### src/rtl/grf_wport_arbiter_pkg.sv
`default_nettype none
// ============================================================================
// Module   : grf_wport_arbiter_pkg
// Brief    : Shared constants and helpers for the GRF write-port arbiter.
// Revision : 1.0 - initial release
// ============================================================================
package grf_wport_arbiter_pkg;

    // Register address width and the hardwired-zero register.
    localparam int                REG_AW   = 5;
    localparam int                NUM_REGS = 32;
    localparam logic [REG_AW-1:0] ZERO_REG = '0;

    // One-hot register mask for a destination address.
    function automatic logic [NUM_REGS-1:0] reg_bit(input logic [REG_AW-1:0] a3);
        reg_bit     = '0;
        reg_bit[a3] = 1'b1;
    endfunction

endpackage
`default_nettype wire

### src/rtl/grf_wport_arbiter_fifo.sv
`default_nettype none
// ============================================================================
// Module   : grf_wport_arbiter_fifo
// Brief    : Circular queue of pending aux writes with a per-entry live bit,
//            parallel cancel-by-register and a live destination mask.
// Revision : 1.0 - initial release
// ============================================================================
module grf_wport_arbiter_fifo
    import grf_wport_arbiter_pkg::*;
#(
    parameter int DEPTH = 4,
    parameter int DW    = 32
) (
    input  logic                clk,
    input  logic                rst,
    input  logic                i_push,
    input  logic                i_push_live,
    input  logic [REG_AW-1:0]   i_push_a3,
    input  logic [DW-1:0]       i_push_wd,
    input  logic [DW-1:0]       i_push_pc,
    input  logic                i_pop,
    input  logic                i_cancel,
    input  logic [REG_AW-1:0]   i_cancel_a3,
    output logic                o_empty,
    output logic                o_full,
    output logic                o_head_live,
    output logic [REG_AW-1:0]   o_head_a3,
    output logic [DW-1:0]       o_head_wd,
    output logic [DW-1:0]       o_head_pc,
    output logic [NUM_REGS-1:0] o_live_mask
);

    localparam int PW = $clog2(DEPTH);

    logic [DEPTH-1:0]  r_live;
    logic [REG_AW-1:0] r_a3 [DEPTH];
    logic [DW-1:0]     r_wd [DEPTH];
    logic [DW-1:0]     r_pc [DEPTH];
    logic [PW-1:0]     r_wptr;
    logic [PW-1:0]     r_rptr;
    logic [PW:0]       r_count;

    // Pointers and occupancy; pointers wrap naturally since DEPTH is a power of two.
    always_ff @(posedge clk) begin
        if (rst) begin
            r_wptr  <= '0;
            r_rptr  <= '0;
            r_count <= '0;
        end else begin
            if (i_push) r_wptr <= r_wptr + 1'b1;
            if (i_pop)  r_rptr <= r_rptr + 1'b1;
            case ({i_push, i_pop})
                2'b10:   r_count <= r_count + 1'b1;
                2'b01:   r_count <= r_count - 1'b1;
                default: r_count <= r_count;
            endcase
        end
    end

    // Live bits: a freed slot is always dead, so the mask never sees stale entries.
    always_ff @(posedge clk) begin
        if (rst) begin
            r_live <= '0;
        end else begin
            for (int i = 0; i < DEPTH; i++) begin
                if (i_push && (r_wptr == PW'(i)))
                    r_live[i] <= i_push_live;
                else if (i_pop && (r_rptr == PW'(i)))
                    r_live[i] <= 1'b0;
                else if (i_cancel && (r_a3[i] == i_cancel_a3))
                    r_live[i] <= 1'b0;
            end
        end
    end

    // Payload storage; contents are meaningless while the live bit is clear.
    always_ff @(posedge clk) begin
        if (i_push) begin
            r_a3[r_wptr] <= i_push_a3;
            r_wd[r_wptr] <= i_push_wd;
            r_pc[r_wptr] <= i_push_pc;
        end
    end

    // Destination mask of every still-live queued write.
    always_comb begin
        o_live_mask = '0;
        for (int i = 0; i < DEPTH; i++) begin
            if (r_live[i]) o_live_mask = o_live_mask | reg_bit(r_a3[i]);
        end
    end

    assign o_empty     = (r_count == '0);
    assign o_full      = (r_count == (PW+1)'(DEPTH));
    assign o_head_live = r_live[r_rptr];
    assign o_head_a3   = r_a3[r_rptr];
    assign o_head_wd   = r_wd[r_rptr];
    assign o_head_pc   = r_pc[r_rptr];

endmodule
`default_nettype wire

### src/rtl/grf_wport_arbiter.sv
`default_nettype none
// ============================================================================
// Module   : grf_wport_arbiter
// Brief    : Shares the GRF write port between WB (fixed priority) and a
//            queued aux producer; cancels superseded aux writes, exports a
//            pending-write mask and a starvation stall request.
// Revision : 1.0 - initial release
// ============================================================================
module grf_wport_arbiter
    import grf_wport_arbiter_pkg::*;
#(
    parameter int DEPTH      = 4,
    parameter int STARVE_MAX = 8,
    parameter int DW         = 32
) (
    input  logic                clk,
    input  logic                reset,
    input  logic                wb_we,
    input  logic [REG_AW-1:0]   wb_a3,
    input  logic [DW-1:0]       wb_wd,
    input  logic [DW-1:0]       wb_pc,
    input  logic                aux_valid,
    output logic                aux_ready,
    input  logic [REG_AW-1:0]   aux_a3,
    input  logic [DW-1:0]       aux_wd,
    input  logic [DW-1:0]       aux_pc,
    output logic                grf_we,
    output logic [REG_AW-1:0]   grf_a3,
    output logic [DW-1:0]       grf_wd,
    output logic [DW-1:0]       grf_pc,
    output logic [NUM_REGS-1:0] busy_mask,
    output logic                stall_req
);

    localparam int SW = $clog2(STARVE_MAX + 1);

    logic                r_rst_q;
    logic [SW-1:0]       r_starve;
    logic                r_stall;

    logic                w_hold;
    logic                w_wb_busy;
    logic                w_ready;
    logic                w_push;
    logic                w_push_live;
    logic                w_pop;
    logic                w_empty;
    logic                w_full;
    logic                w_head_live;
    logic [REG_AW-1:0]   w_head_a3;
    logic [DW-1:0]       w_head_wd;
    logic [DW-1:0]       w_head_pc;
    logic [NUM_REGS-1:0] w_live_mask;

    // Outputs stay quiet during reset and for one cycle after it drops.
    assign w_hold      = reset | r_rst_q;
    assign w_wb_busy   = !w_hold && wb_we && (wb_a3 != ZERO_REG);
    assign w_ready     = !w_hold && !w_full;
    // Writes to $0 complete the handshake but are never stored.
    assign w_push      = aux_valid && w_ready && (aux_a3 != ZERO_REG);
    // A same-cycle WB write to the same register is newer, so the entry starts dead.
    assign w_push_live = !(w_wb_busy && (wb_a3 == aux_a3));
    // Dead heads are discarded whenever present; live heads only in a free slot.
    assign w_pop       = !w_hold && !w_empty && (!w_head_live || !w_wb_busy);

    grf_wport_arbiter_fifo #(
        .DEPTH (DEPTH),
        .DW    (DW)
    ) u_fifo (
        .clk         (clk),
        .rst         (reset),
        .i_push      (w_push),
        .i_push_live (w_push_live),
        .i_push_a3   (aux_a3),
        .i_push_wd   (aux_wd),
        .i_push_pc   (aux_pc),
        .i_pop       (w_pop),
        .i_cancel    (w_wb_busy),
        .i_cancel_a3 (wb_a3),
        .o_empty     (w_empty),
        .o_full      (w_full),
        .o_head_live (w_head_live),
        .o_head_a3   (w_head_a3),
        .o_head_wd   (w_head_wd),
        .o_head_pc   (w_head_pc),
        .o_live_mask (w_live_mask)
    );

    // Write-slot mux: WB first, then a live queue head, otherwise idle zeros.
    always_comb begin
        grf_we = 1'b0;
        grf_a3 = '0;
        grf_wd = '0;
        grf_pc = '0;
        if (w_wb_busy) begin
            grf_we = 1'b1;
            grf_a3 = wb_a3;
            grf_wd = wb_wd;
            grf_pc = wb_pc;
        end else if (w_pop && w_head_live) begin
            grf_we = 1'b1;
            grf_a3 = w_head_a3;
            grf_wd = w_head_wd;
            grf_pc = w_head_pc;
        end
    end

    // Delayed reset used to keep outputs quiet the cycle after reset.
    always_ff @(posedge clk) begin
        r_rst_q <= reset;
    end

    // Starvation counter and sticky stall request, released by the next pop.
    always_ff @(posedge clk) begin
        if (reset) begin
            r_starve <= '0;
            r_stall  <= 1'b0;
        end else begin
            if (w_empty || w_pop)
                r_starve <= '0;
            else if (w_head_live && (r_starve != SW'(STARVE_MAX)))
                r_starve <= r_starve + 1'b1;
            r_stall <= !w_pop && (r_stall ||
                       (!w_empty && w_head_live && (r_starve == SW'(STARVE_MAX - 1))));
        end
    end

    assign aux_ready = w_ready;
    assign busy_mask = w_hold ? '0 : w_live_mask;
    assign stall_req = r_stall && !reset;

endmodule
`default_nettype wire

### config.mk
export PLATFORM = ihp-sg13g2
export DESIGN_NAME = grf_wport_arbiter
export DESIGN_NICKNAME = d
export VERILOG_FILES = /design/src/rtl/grf_wport_arbiter_pkg.sv /design/src/rtl/grf_wport_arbiter_fifo.sv /design/src/rtl/grf_wport_arbiter.sv
export SDC_FILE = /design/constraint.sdc
export NUM_CORES = 1
export LEC_CHECK = 0
export BUFFER_PORTS_ARGS = -buffer_cell sg13g2_buf_2
export CORE_MARGIN = 20
export CORE_UTILIZATION = 45
export DETAILED_ROUTE_END_ITERATION = 10
export PLACE_DENSITY = 0.66
export SLEW_MARGIN = 25
export SYNTH_ARGS = -nofsm -noshare
export SYNTH_HDL_FRONTEND = slang
export SYNTH_SLANG_ARGS = --single-unit
### constraint.sdc
create_clock -name clk -period 1.6 [get_ports clk]
set_input_delay 0.08 -clock clk [delete_from_list [all_inputs] [get_ports clk]]
set_output_delay 0.08 -clock clk [all_outputs]
set_load 0.1 [all_outputs]
==> impl_metrics.csv, run 1 <==
group,metric,value,unit
clock_tree,cts_made_buffers,46,
synth,yosys.area.top_type,"dfrbpq_1",
pwr,power.density,525,mW/mm2
synth,synth_area_per_cell,23.2,um2
synth,synth_area_leaders,"dfrbpq_1 51%, mux2_1 18%, mux4_1 9.5%",
sta,skew,0.00784,ns
setup_path,critPathRequiredTime,1.78,ns
route,drtIter0Drc,630,
global_route,grt_first_pass_wirelength,89000,um
sta,setup_viol,0,
synth,synth_cell_type_count,31,
place,place_inst,1748,
pwr,power.internal,0.0166,W
setup_path,crit_start,"aux_a3[1]",
global_route,grt_usage,8.99,%
floorplan,initial_core_util,45.8,%
route,routed_via_density,6.00,
route,drc,0,
sta,min_period,1.57,ns
clock_tree,clockBufferDepth,3,
floorplan,chipHeight,290,um
pwr,p_sw,0.00353,W
synth,seq_area_frac_synth,51.5,%
pwr,p_seq_share,57.4,%
layout,drive_above_1_share,24.9,%
sta,fmax,639,MHz
layout,fin_cells,1871,
route,ant_nets,0,
route,routedWlPerCell,31.7,um
sta,fin_crit_sh,97.8,%
clock_tree,clk_pin_slew,0.03,ns
global_route,grt_pass1_vias,11900,
clock_tree,htreeDepth,3,
clock_tree,clk_latency,0.31,ns
route,vias,11200,
setup_path,worst-path-max-fanout,8,
global_route,grt_busiest_layer,"Metal2",
layout,fin_nets,2011,
synth,synth_flop_cell,"dfrbpq_1",
route,drt_wl_total,59200,um
layout,final_util,62.6,%
synth,ys_ff_latch,295,
layout,syn_to_final_growth,36.8,%
floorplan,rows,65,
clock_tree,clockRootBuffer,"buf_8",
synth,synth_most_common_cell,"dfrbpq_1",
setup_path,crit_arrival,1.75,ns
place,port_buffers,245,
worst_hold_path,hp-start,"reset",
job,maxCapViolations,0,
sta,rsz0062_at_grt,"yes",
pwr,irDropWorstVdd,8.21,mV
pwr,leakage,1800,nW
floorplan,ios,246,
setup_path,r2r-start,"r_rst_q$_DFF_P_",
status,status,"completed",
sta,slew_violations,0,
clock_tree,cts_tree,"built",
place,gp_congestion,0.562,
synth,synth_area,0.0281,mm2
sta,worst_slew_pin_slew,0.303,ns
floorplan,tap_cells,0,
floorplan,die_w,290,um
sta,slew_headroom,87.9,%
synth,yosys.area.top_type_share,51.5,%
sta,drv_fanout,0,
synth,yosys_warnings,1,
pwr,p_sw_share,17.5,%
global_route,metal2_usage,23.2,%
global_route,gr-total-overflow,0,
setup_path,path_class,"in -> reg",
floorplan,fp.coreArea,0.0613,mm2
pwr,p_comb_share,11.9,%
clock_tree,cts_sinks,295,
global_route,grt_use_metal3,13.8,%
synth,synth_common_cells,"295 x dfrbpq_1, 271 x mux2_1, 133 x a22oi_1",
setup_path,start_kind,"input port",
sta,hold_viol,0,
synth,syn_inst,1209,
setup_path,end_kind,"flip-flop",
worst_hold_path,min_path_type,"in -> reg",
place,dp_hpwl,45600,um
layout,diodes,0,
floorplan,dieArea,0.0840,mm2
global_route,grt_max_degree,9,
global_route,use_metal4,0.0356,%
global_route,antenna_found_initial,0,
pwr,power_frac_clock,30.7,%
route,first_pass_iters,5,
==> power by group through the flow <==
stage	Clock (W)	Combinational, W	Sequential (W)
floorplan	0	0.00168	0.0115
global placement	0	0.00219	0.0116
detailed placement	0	0.00222	0.0117
CTS	0.00624	0.00236	0.0116
global route	0.00648	0.00256	0.0117
finish	0.00619	0.00239	0.0116
==> metal layers <==
layer | wire (um) | vias up
Metal5 | 104 | -
Metal4 | 1800 | 18
Metal3 | 25000 | 320
Metal2 | 32400 | 5146
Metal1 | - | 5739
==> sequential cells by signal (all words and copies together) (netlist names), named ones only <==
register        flops
u_fifo.r_pc       128
u_fifo.r_wd       128
u_fifo.r_a3        20
r_starve            4
u_fifo.r_live       4
u_fifo.r_count      3
u_fifo.r_rptr       2
u_fifo.r_wptr       2
r_rst_q             1
r_stall             1
==> metrics by stage <==
step / area [um2] / setup slack (ns) / hold slack (ns) / TNS [ns] / power, W
detailed placement: 34500 / 0.0979 / 0.299 / 0 / 0.0139
CTS: 37900 / -0.00112 / 0.00194 / -0.00112 / 0.0202
finish: 38400 / 0.0346 / 0.0187 / 0 / 0.0202
global route: 38400 / -0.0480 / 0.0117 / -0.777 / 0.0207
floorplan: 30200 / 0.0943 / 0.112 / 0 / 0.0131
global placement: 34500 / 0.118 / 0.298 / 0 / 0.0138
==> path summary, 6_finish.rpt <==
check / endpoint / slack, ns / cells after the start
max: u_fifo.r_pc[1][20]$_DFFE_PP_ / 0.03 / 9
min: r_stall$_SDFF_PP0_ / 0.02 / 4
max reg2reg: u_fifo.r_wd[2][25]$_DFFE_PP_ / 0.07 / 8
min reg2reg: r_starve[3]$_SDFFE_PP0P_ / 0.31 / 2
==> cells by family after synthesis <==
| logic type | Yosys count | synth area share, % |
|---|---|---|
| AND/OR/NAND/NOR | 134 | 4.62 |
| multiplexers | 341 | 27.0 |
| buffers and inverters | 219 | 8.31 |
| AO/OA/AOI/OAI | 188 | 6.94 |
| XOR/XNOR | 31 | 1.60 |
| other | 1 | 0.0259 |
| flip-flops | 295 | 51.5 |
==> placed cells by master (no fill, tap or decap), types with 13 or more instances in the layout <==
cell type	Yosys	layout
buf_8	26	37
dfrbpq_1	295	290
buf_1	72	46
mux2_1	271	271
nor2_1	17	13
xor2_1	16	16
o21ai_1	14	14
inv_1	88	39
mux4_1	70	70
a22oi_1	133	133
xnor2_1	15	15
inv_2	0	50
nand4_1	14	14
buf_16	10	115
dlygate4sd3_1	0	68
nand2_1	19	19
tiehi	1	295
buf_4	10	32
nor3_1	26	13
nor3_2	0	13
and3_1	25	23
buf_2	13	200
a21oi_1	39	38
==> critical path, cell delays in order <==
cell	delay, ns
dlygate4sd3_1	0.38
buf_2	0.13
or4_1	0.22
o21ai_1	0.15
nor2_2	0.11
nand3b_1	0.08
buf_4	0.13
buf_1	0.24
mux2_1	0.22
==> repair_timing <==
| item | CTS | global route |
|---|---|---|
| pin swaps | 3 | 9 |
| hold endpoints to repair | 261 | 2 |
| endpoints found under the setup margin | 90 | 94 |
| resized for setup | 78 | 81 |
| gates cloned | 0 | 0 |
| hold buffers | 67 | 1 |
| setup buffers | 0 | 5 |
==> final cells by class <==
cell class	count	area, um2
Inverter	88	570
Fill cell	2861	22900
Timing Repair Buffer	449	7790
Multi-Input combinational cell	694	11400
Clock inverter	1	5.44
Clock buffer	49	2030
Sequential cell	295	14500
Tie cell	295	2140
Note: power is estimated with default switching activity, not from simulation.
==> inputs of run 2 (changes only) <==
--- a/config.mk
+++ b/config.mk
@@ -7,9 +7,8 @@
 export LEC_CHECK = 0
 export BUFFER_PORTS_ARGS = -buffer_cell sg13g2_buf_2
 export CORE_MARGIN = 20
-export CORE_UTILIZATION = 45
+export CORE_UTILIZATION = 40
 export DETAILED_ROUTE_END_ITERATION = 10
-export PLACE_DENSITY = 0.66
 export SLEW_MARGIN = 25
 export SYNTH_ARGS = -nofsm -noshare
 export SYNTH_HDL_FRONTEND = slang
==> constraint.sdc (replaced) <==
create_clock -name clk -period 1.55 [get_ports clk]
set_input_delay 0.0775 -clock clk [delete_from_list [all_inputs] [get_ports clk]]
set_output_delay 0.0775 -clock clk [all_outputs]
set_load 0.1 [all_outputs]
==> impl_metrics.csv, run 2 (same netlist as run 1, synthesis figures left out) <==
group,metric,value,unit
status,status,"completed",
setup_path,path_class,"in -> reg",
clock_tree,cts_made_buffers,46,
layout,final_util,56.2,%
sta,drv_fanout,0,
setup_path,rr_worst_depth,7,
floorplan,fp.coreArea,0.0690,mm2
setup_path,crit_arrival,1.69,ns
layout,fin_nets,2029,
setup_path,worst-path-max-fanout,8,
pwr,irDropWorstVdd,7.01,mV
route,vias,11200,
floorplan,tap_cells,0,
sta,skew,0.00893,ns
place,postPlaceCellArea,0.0345,mm2
floorplan,rows,69,
setup_path,end_kind,"flip-flop",
clock_tree,cts_tree,"built",
global_route,gr-total-overflow,0,
clock_tree,clk_latency,0.31,ns
clock_tree,clockBufferDepth,3,
sta,min_period,1.51,ns
clock_tree,clk_pin_slew,0.03,ns
job,maxCapViolations,0,
global_route,grt_pass1_vias,12100,
sta,fin_crit_sh,97.5,%
pwr,power.density,537,mW/mm2
global_route,grt_max_degree,9,
layout,largestRegisters,"u_fifo.r_pc: 128 flops, u_fifo.r_wd: 128 flops, u_fifo.r_a3: 20 flops",
sta,setup-tns-final,0,ns
pwr,leakage,2270,nW
route,first_pass_iters,5,
layout,mostFrequentLayoutCell,"tiehi",
route,ant_nets,0,
floorplan,dieArea,0.0930,mm2
route,drtIter0Drc,642,
global_route,grt_usage,8.10,%
route,routedWlPerCell,31.4,um
floorplan,initial_core_util,40.7,%
sta,worst_slew_pin_slew,0.259,ns
place,gp_congestion,0.566,
sta,hold_viol,0,
route,drt_wl_total,59300,um
global_route,grt_first_pass_wirelength,89200,um
sta,slew_headroom,89.7,%
sta,slew_violations,0,
global_route,antenna_found_initial,0,
floorplan,chipHeight,305,um
clock_tree,htreeDepth,3,
clock_tree,clockRootBuffer,"buf_8",
setup_path,critPathRequiredTime,1.73,ns
layout,drive_above_1_share,24.9,%
sta,fmax,662,MHz
place,port_buffers,245,
layout,diodes,0,
route,routed_via_density,5.90,
route,drc,0,
worst_hold_path,min_path_type,"in -> reg",
clock_tree,cts_sinks,295,
sta,rsz0062_at_grt,"yes",
place,dp_hpwl,46000,um
floorplan,ios,246,
layout,final_cell_mix,"295 x tiehi, 284 x dfrbpq_1, 271 x mux2_1",
layout,syn_to_final_growth,38.0,%
sta,hold-worst-slack,0.115,ns
sta,setup_viol,0,
floorplan,die_w,305,um
setup_path,start_kind,"input port",
layout,final_area,0.0387,mm2
worst_hold_path,hold_depth,4,
-- run 2: worst paths after layout --
check | from | end | slack (ns)
worst min-delay path | aux_a3[0] | u_fifo.r_a3[3][0]$_DFFE_PP_ | 0.11
worst max register to register | r_rst_q$_DFF_P_ | u_fifo.r_wd[3][28]$_DFFE_PP_ | 0.12
worst max-delay path | aux_a3[1] | u_fifo.r_pc[2][12]$_DFFE_PP_ | 0.04
worst min register to register | r_starve[3]$_SDFFE_PP0P_ | r_starve[3]$_SDFFE_PP0P_ | 0.30
-- run 2: report_power, final --
group | total (W) | switching (W) | internal [W]
Sequential | 0.0120 | 0.000406 | 0.0116
Clock | 0.00635 | 0.00218 | 0.00416
Combinational | 0.00250 | 0.00102 | 0.00148
-- run 2: final cells by class --
type	instances	area, um2
fill	3430	30200
sequential	295	14500
timing repair buffer	467	8110
inverter	88	541
clock inverter	1	5.44
tie	295	2140
multi-input combinational	694	11500
clock buffer	49	2030
-- run 2: per-stage QoR --
stage               power (W)  setup slack, ns  instances
global route           0.0214          -0.0350       1889
floorplan              0.0136           0.0468       1503
detailed placement     0.0143           0.0669       1756
finish                 0.0208           0.0389       1889
CTS                    0.0208          -0.0436       1874
global placement       0.0143           0.0965       1756
-- run 2: routing by layer --
metal	vias to the layer above	wire, um	global-route usage (%)
Metal1	5779	-	-
Metal2	5036	31600	20.0
Metal3	305	26000	13.0
Metal4	31	1660	0.114
Metal5	-	134	0
-- run 2: what timing repair did --
action	4_1_cts	5_1_grt
setup endpoints to repair	92	207
resized for setup	67	122
hold endpoints to repair	261	0
setup buffers	1	16
hold buffers	67	0
pin swaps	1	9
-- run 2: critical path, stage by stage --
cell	delay, ns
dlygate4sd3_1	0.39
buf_2	0.13
or4_1	0.21
o21ai_1	0.16
nor2_2	0.11
nand3b_1	0.07
buf_4	0.12
buf_8	0.10
buf_2	0.15
mux2_1	0.18
==> inputs of run 3 (changes only) <==
--- a/config.mk
+++ b/config.mk
@@ -6,10 +6,13 @@
 export NUM_CORES = 1
 export LEC_CHECK = 0
 export BUFFER_PORTS_ARGS = -buffer_cell sg13g2_buf_2
+export CAP_MARGIN = 15
 export CORE_MARGIN = 20
 export CORE_UTILIZATION = 40
 export DETAILED_ROUTE_END_ITERATION = 10
+export MAX_ROUTING_LAYER = Metal4
 export SLEW_MARGIN = 25
 export SYNTH_ARGS = -nofsm -noshare
 export SYNTH_HDL_FRONTEND = slang
+export SYNTH_HIERARCHICAL = 1
 export SYNTH_SLANG_ARGS = --single-unit
==> impl_metrics.csv, run 3 <==
group,metric,value,unit
status,status,"complete, but fails checks",
status,violations,"negative setup slack",
floorplan,initial_core_util,41.0,%
sta,hold-worst-slack,0.0409,ns
sta,hold_viol,0,
layout,drive_above_1_share,26.5,%
place,dp_hpwl,50000,um
global_route,grt_max_degree,9,
pwr,p_sw_share,17.8,%
route,routedWlPerCell,31.5,um
global_route,grt_usage,11.4,%
clock_tree,clk_latency,0.31,ns
clock_tree,clockRootBuffer,"buf_8",
setup_path,worst-path-max-fanout,8,
synth,synth_area,0.0301,mm2
setup_path,path_class,"reg -> out",
pwr,power_frac_clock,29.8,%
synth,yosys_warnings,4,
sta,skew,0.0101,ns
pwr,p_sw,0.00383,W
synth,ys_ff_latch,295,
sta,slew_headroom,89.6,%
synth,synth_most_common_cell,"mux2_1",
clock_tree,clk_pin_slew,0.03,ns
floorplan,tap_cells,0,
floorplan,dieArea,0.0989,mm2
sta,fin_crit_sh,105,%
synth,syn_inst,1301,
place,gp_congestion,0.654,
pwr,power.internal,0.0176,W
worst_hold_path,min_path_type,"in -> reg",
clock_tree,clockBufferDepth,3,
sta,slew_violations,0,
layout,diodes,0,
synth,synth_flop_cell,"dfrbpq_1",
sta,setup_viol,36,
route,drtIter0Drc,613,
setup_path,crit_arrival,1.55,ns
place,port_buffers,245,
layout,mostFrequentLayoutCell,"tiehi",
floorplan,die_w,314,um
layout,final_util,57.0,%
global_route,metal2_usage,20.4,%
layout,nFillCells,3627,
route,drt_wl_total,63800,um
layout,regArea,0.0145,mm2
pwr,power.density,511,mW/mm2
sta,rsz0062_at_grt,"yes",
global_route,grt_busiest_layer,"Metal2",
synth,synth_area_leaders,"dfrbpq_1 48%, mux2_1 19%, mux4_1 8.9%",
synth,synth_area_per_cell,23.2,um2
layout,multi_input_area,0.0139,mm2
route,ant_nets,0,
setup_path,start_kind,"flip-flop",
global_route,grt_use_metal3,13.1,%
clock_tree,cts_tree,"built",
global_route,antenna_found_initial,0,
layout,fin_nets,2166,
synth,synth_cell_type_count,36,
layout,syn_to_final_growth,39.1,%
clock_tree,htreeDepth,3,
pwr,leakage,2410,nW
sta,worst_slack,-0.0757,ns
floorplan,ios,246,
sta,min_period,1.63,ns
global_route,grt_first_pass_wirelength,95600,um
route,routed_via_density,5.83,
clock_tree,cts_made_buffers,46,
setup_path,end_kind,"output port",
sta,worst_slew_pin_slew,0.260,ns
global_route,grt_pass1_vias,12900,
floorplan,rows,71,
synth,yosys.area.top_type,"dfrbpq_1",
layout,final_cell_mix,"295 x tiehi, 286 x dfrbpq_1, 279 x mux2_1",
sta,drv_fanout,0,
job,maxCapViolations,0,
global_route,use_metal4,0.121,%
floorplan,chipHeight,314,um
synth,synth_common_cells,"316 x mux2_1, 295 x dfrbpq_1, 109 x and2_1",
synth,seq_area_frac_synth,48.0,%
route,drc,0,
sta,fmax,615,MHz
route,vias,11800,
pwr,p_comb_share,13.6,%
route,first_pass_iters,4,
floorplan,fp.coreArea,0.0736,mm2
synth,yosys.area.top_type_share,48.0,%
layout,largestRegisters,"u_fifo/r_pc: 128 flops, u_fifo/r_wd: 128 flops, u_fifo/r_a3: 20 flops",
place,preCtsSetupSlack,0.0755,ns
pwr,p_seq_share,56.6,%
global_route,gr-total-overflow,0,
pwr,irDropWorstVdd,8.69,mV
clock_tree,cts_sinks,295,
setup_path,critPathRequiredTime,1.47,ns
-- run 3: cell types whose count changed after synthesis, sizes merged, moves of 11 or more --
cell    change
a22oi      -67
inv        -83
and2      +105
a21oi      -32
nand2      +27
and3       +42
nor2       +12
nor3       -16
mux2       +70
nor2b      +25
nand2b     +11
-- run 3: layout make-up --
cell class                 instances  area share (%)
timing repair buffer             506            22.2
clock inverter                     1          0.0130
inverter                           5          0.0649
sequential                       295            34.5
multi-input combinational        875            33.2
tie                              295            5.11
clock buffer                      49            4.84
-- run 3: final timing paths --
path / to / slack, ns / from / depth (start not counted)
worst max-delay path: grf_a3[3] / -0.08 / u_fifo/r_rptr[0]$_SDFFE_PP0P_ / 7
worst min-delay path: r_stall$_SDFF_PP0_ / 0.04 / reset / 3
worst max register to register: u_fifo/r_live[0]$_SDFFE_PP0P_ / 0.06 / u_fifo/r_rptr[0]$_SDFFE_PP0P_ / 10
worst min register to register: u_fifo/r_wd[3][10]$_DFFE_PP_ / 0.31 / u_fifo/r_wd[3][10]$_DFFE_PP_ / 1
-- run 3: what timing repair did --
item                                    4_1_cts  5_1_grt
setup buffers                                 6       16
gates resized for setup                      69       71
hold endpoints to repair                    256        1
hold buffers                                 64        1
pin swaps                                    18       12
endpoints found under the setup margin       92      130
-- run 3: metal layers --
layer / share of wire, % / routed length [um] / vias up
Metal1: - / - / 6179
Metal2: 54 / 34600 / 5379
Metal3: 43 / 27700 / 262
Metal4: 2.4 / 1560 / 0
Metal5: 0 / 0 / -
-- run 3: cell families after synthesis --
kind of cell | synth area share, %
DFF | 48.0
buffers and inverters | 6.63
AOI/OAI and AO/OA | 3.20
other | 0.0482
xor gates and xnor gates | 1.49
and+or+nand+nor | 11.1
muxes | 29.5
-- run 3: worst max-delay path: stages, from the launching register on --
cell      delay [ns]
dfrbpq_2        0.19
mux4_1          0.23
nor2b_2         0.14
buf_2           0.10
buf_8           0.09
nand3_1         0.11
o21ai_1         0.24
buf_16          0.15
-- run 3: power by group through the flow --
stage / clock [W] / combinational (W) / sequential [W]
3_3_place_gp: 0 / 0.00263 / 0.0122
3_5_place_dp: 0 / 0.00266 / 0.0122
2_1_floorplan: 0 / 0.00214 / 0.0119
4_1_cts: 0.00646 / 0.00283 / 0.0121
6_report: 0.00639 / 0.00292 / 0.0121
5_1_grt: 0.00673 / 0.00310 / 0.0122
-- run 3: through the flow --
| stage | power (W) | cells | cell area, um2 | TNS (ns) |
|---|---|---|---|---|
| 2_1_floorplan | 0.0141 | 1594 | 32800 | -23.54 |
| 3_3_place_gp | 0.0148 | 1889 | 37900 | 0 |
| 3_5_place_dp | 0.0149 | 1889 | 37900 | 0 |
| 4_1_cts | 0.0214 | 2009 | 41400 | -4.19 |
| 5_1_grt | 0.0220 | 2026 | 41900 | -8.57 |
| 6_report | 0.0214 | 2026 | 41900 | -0.555 |
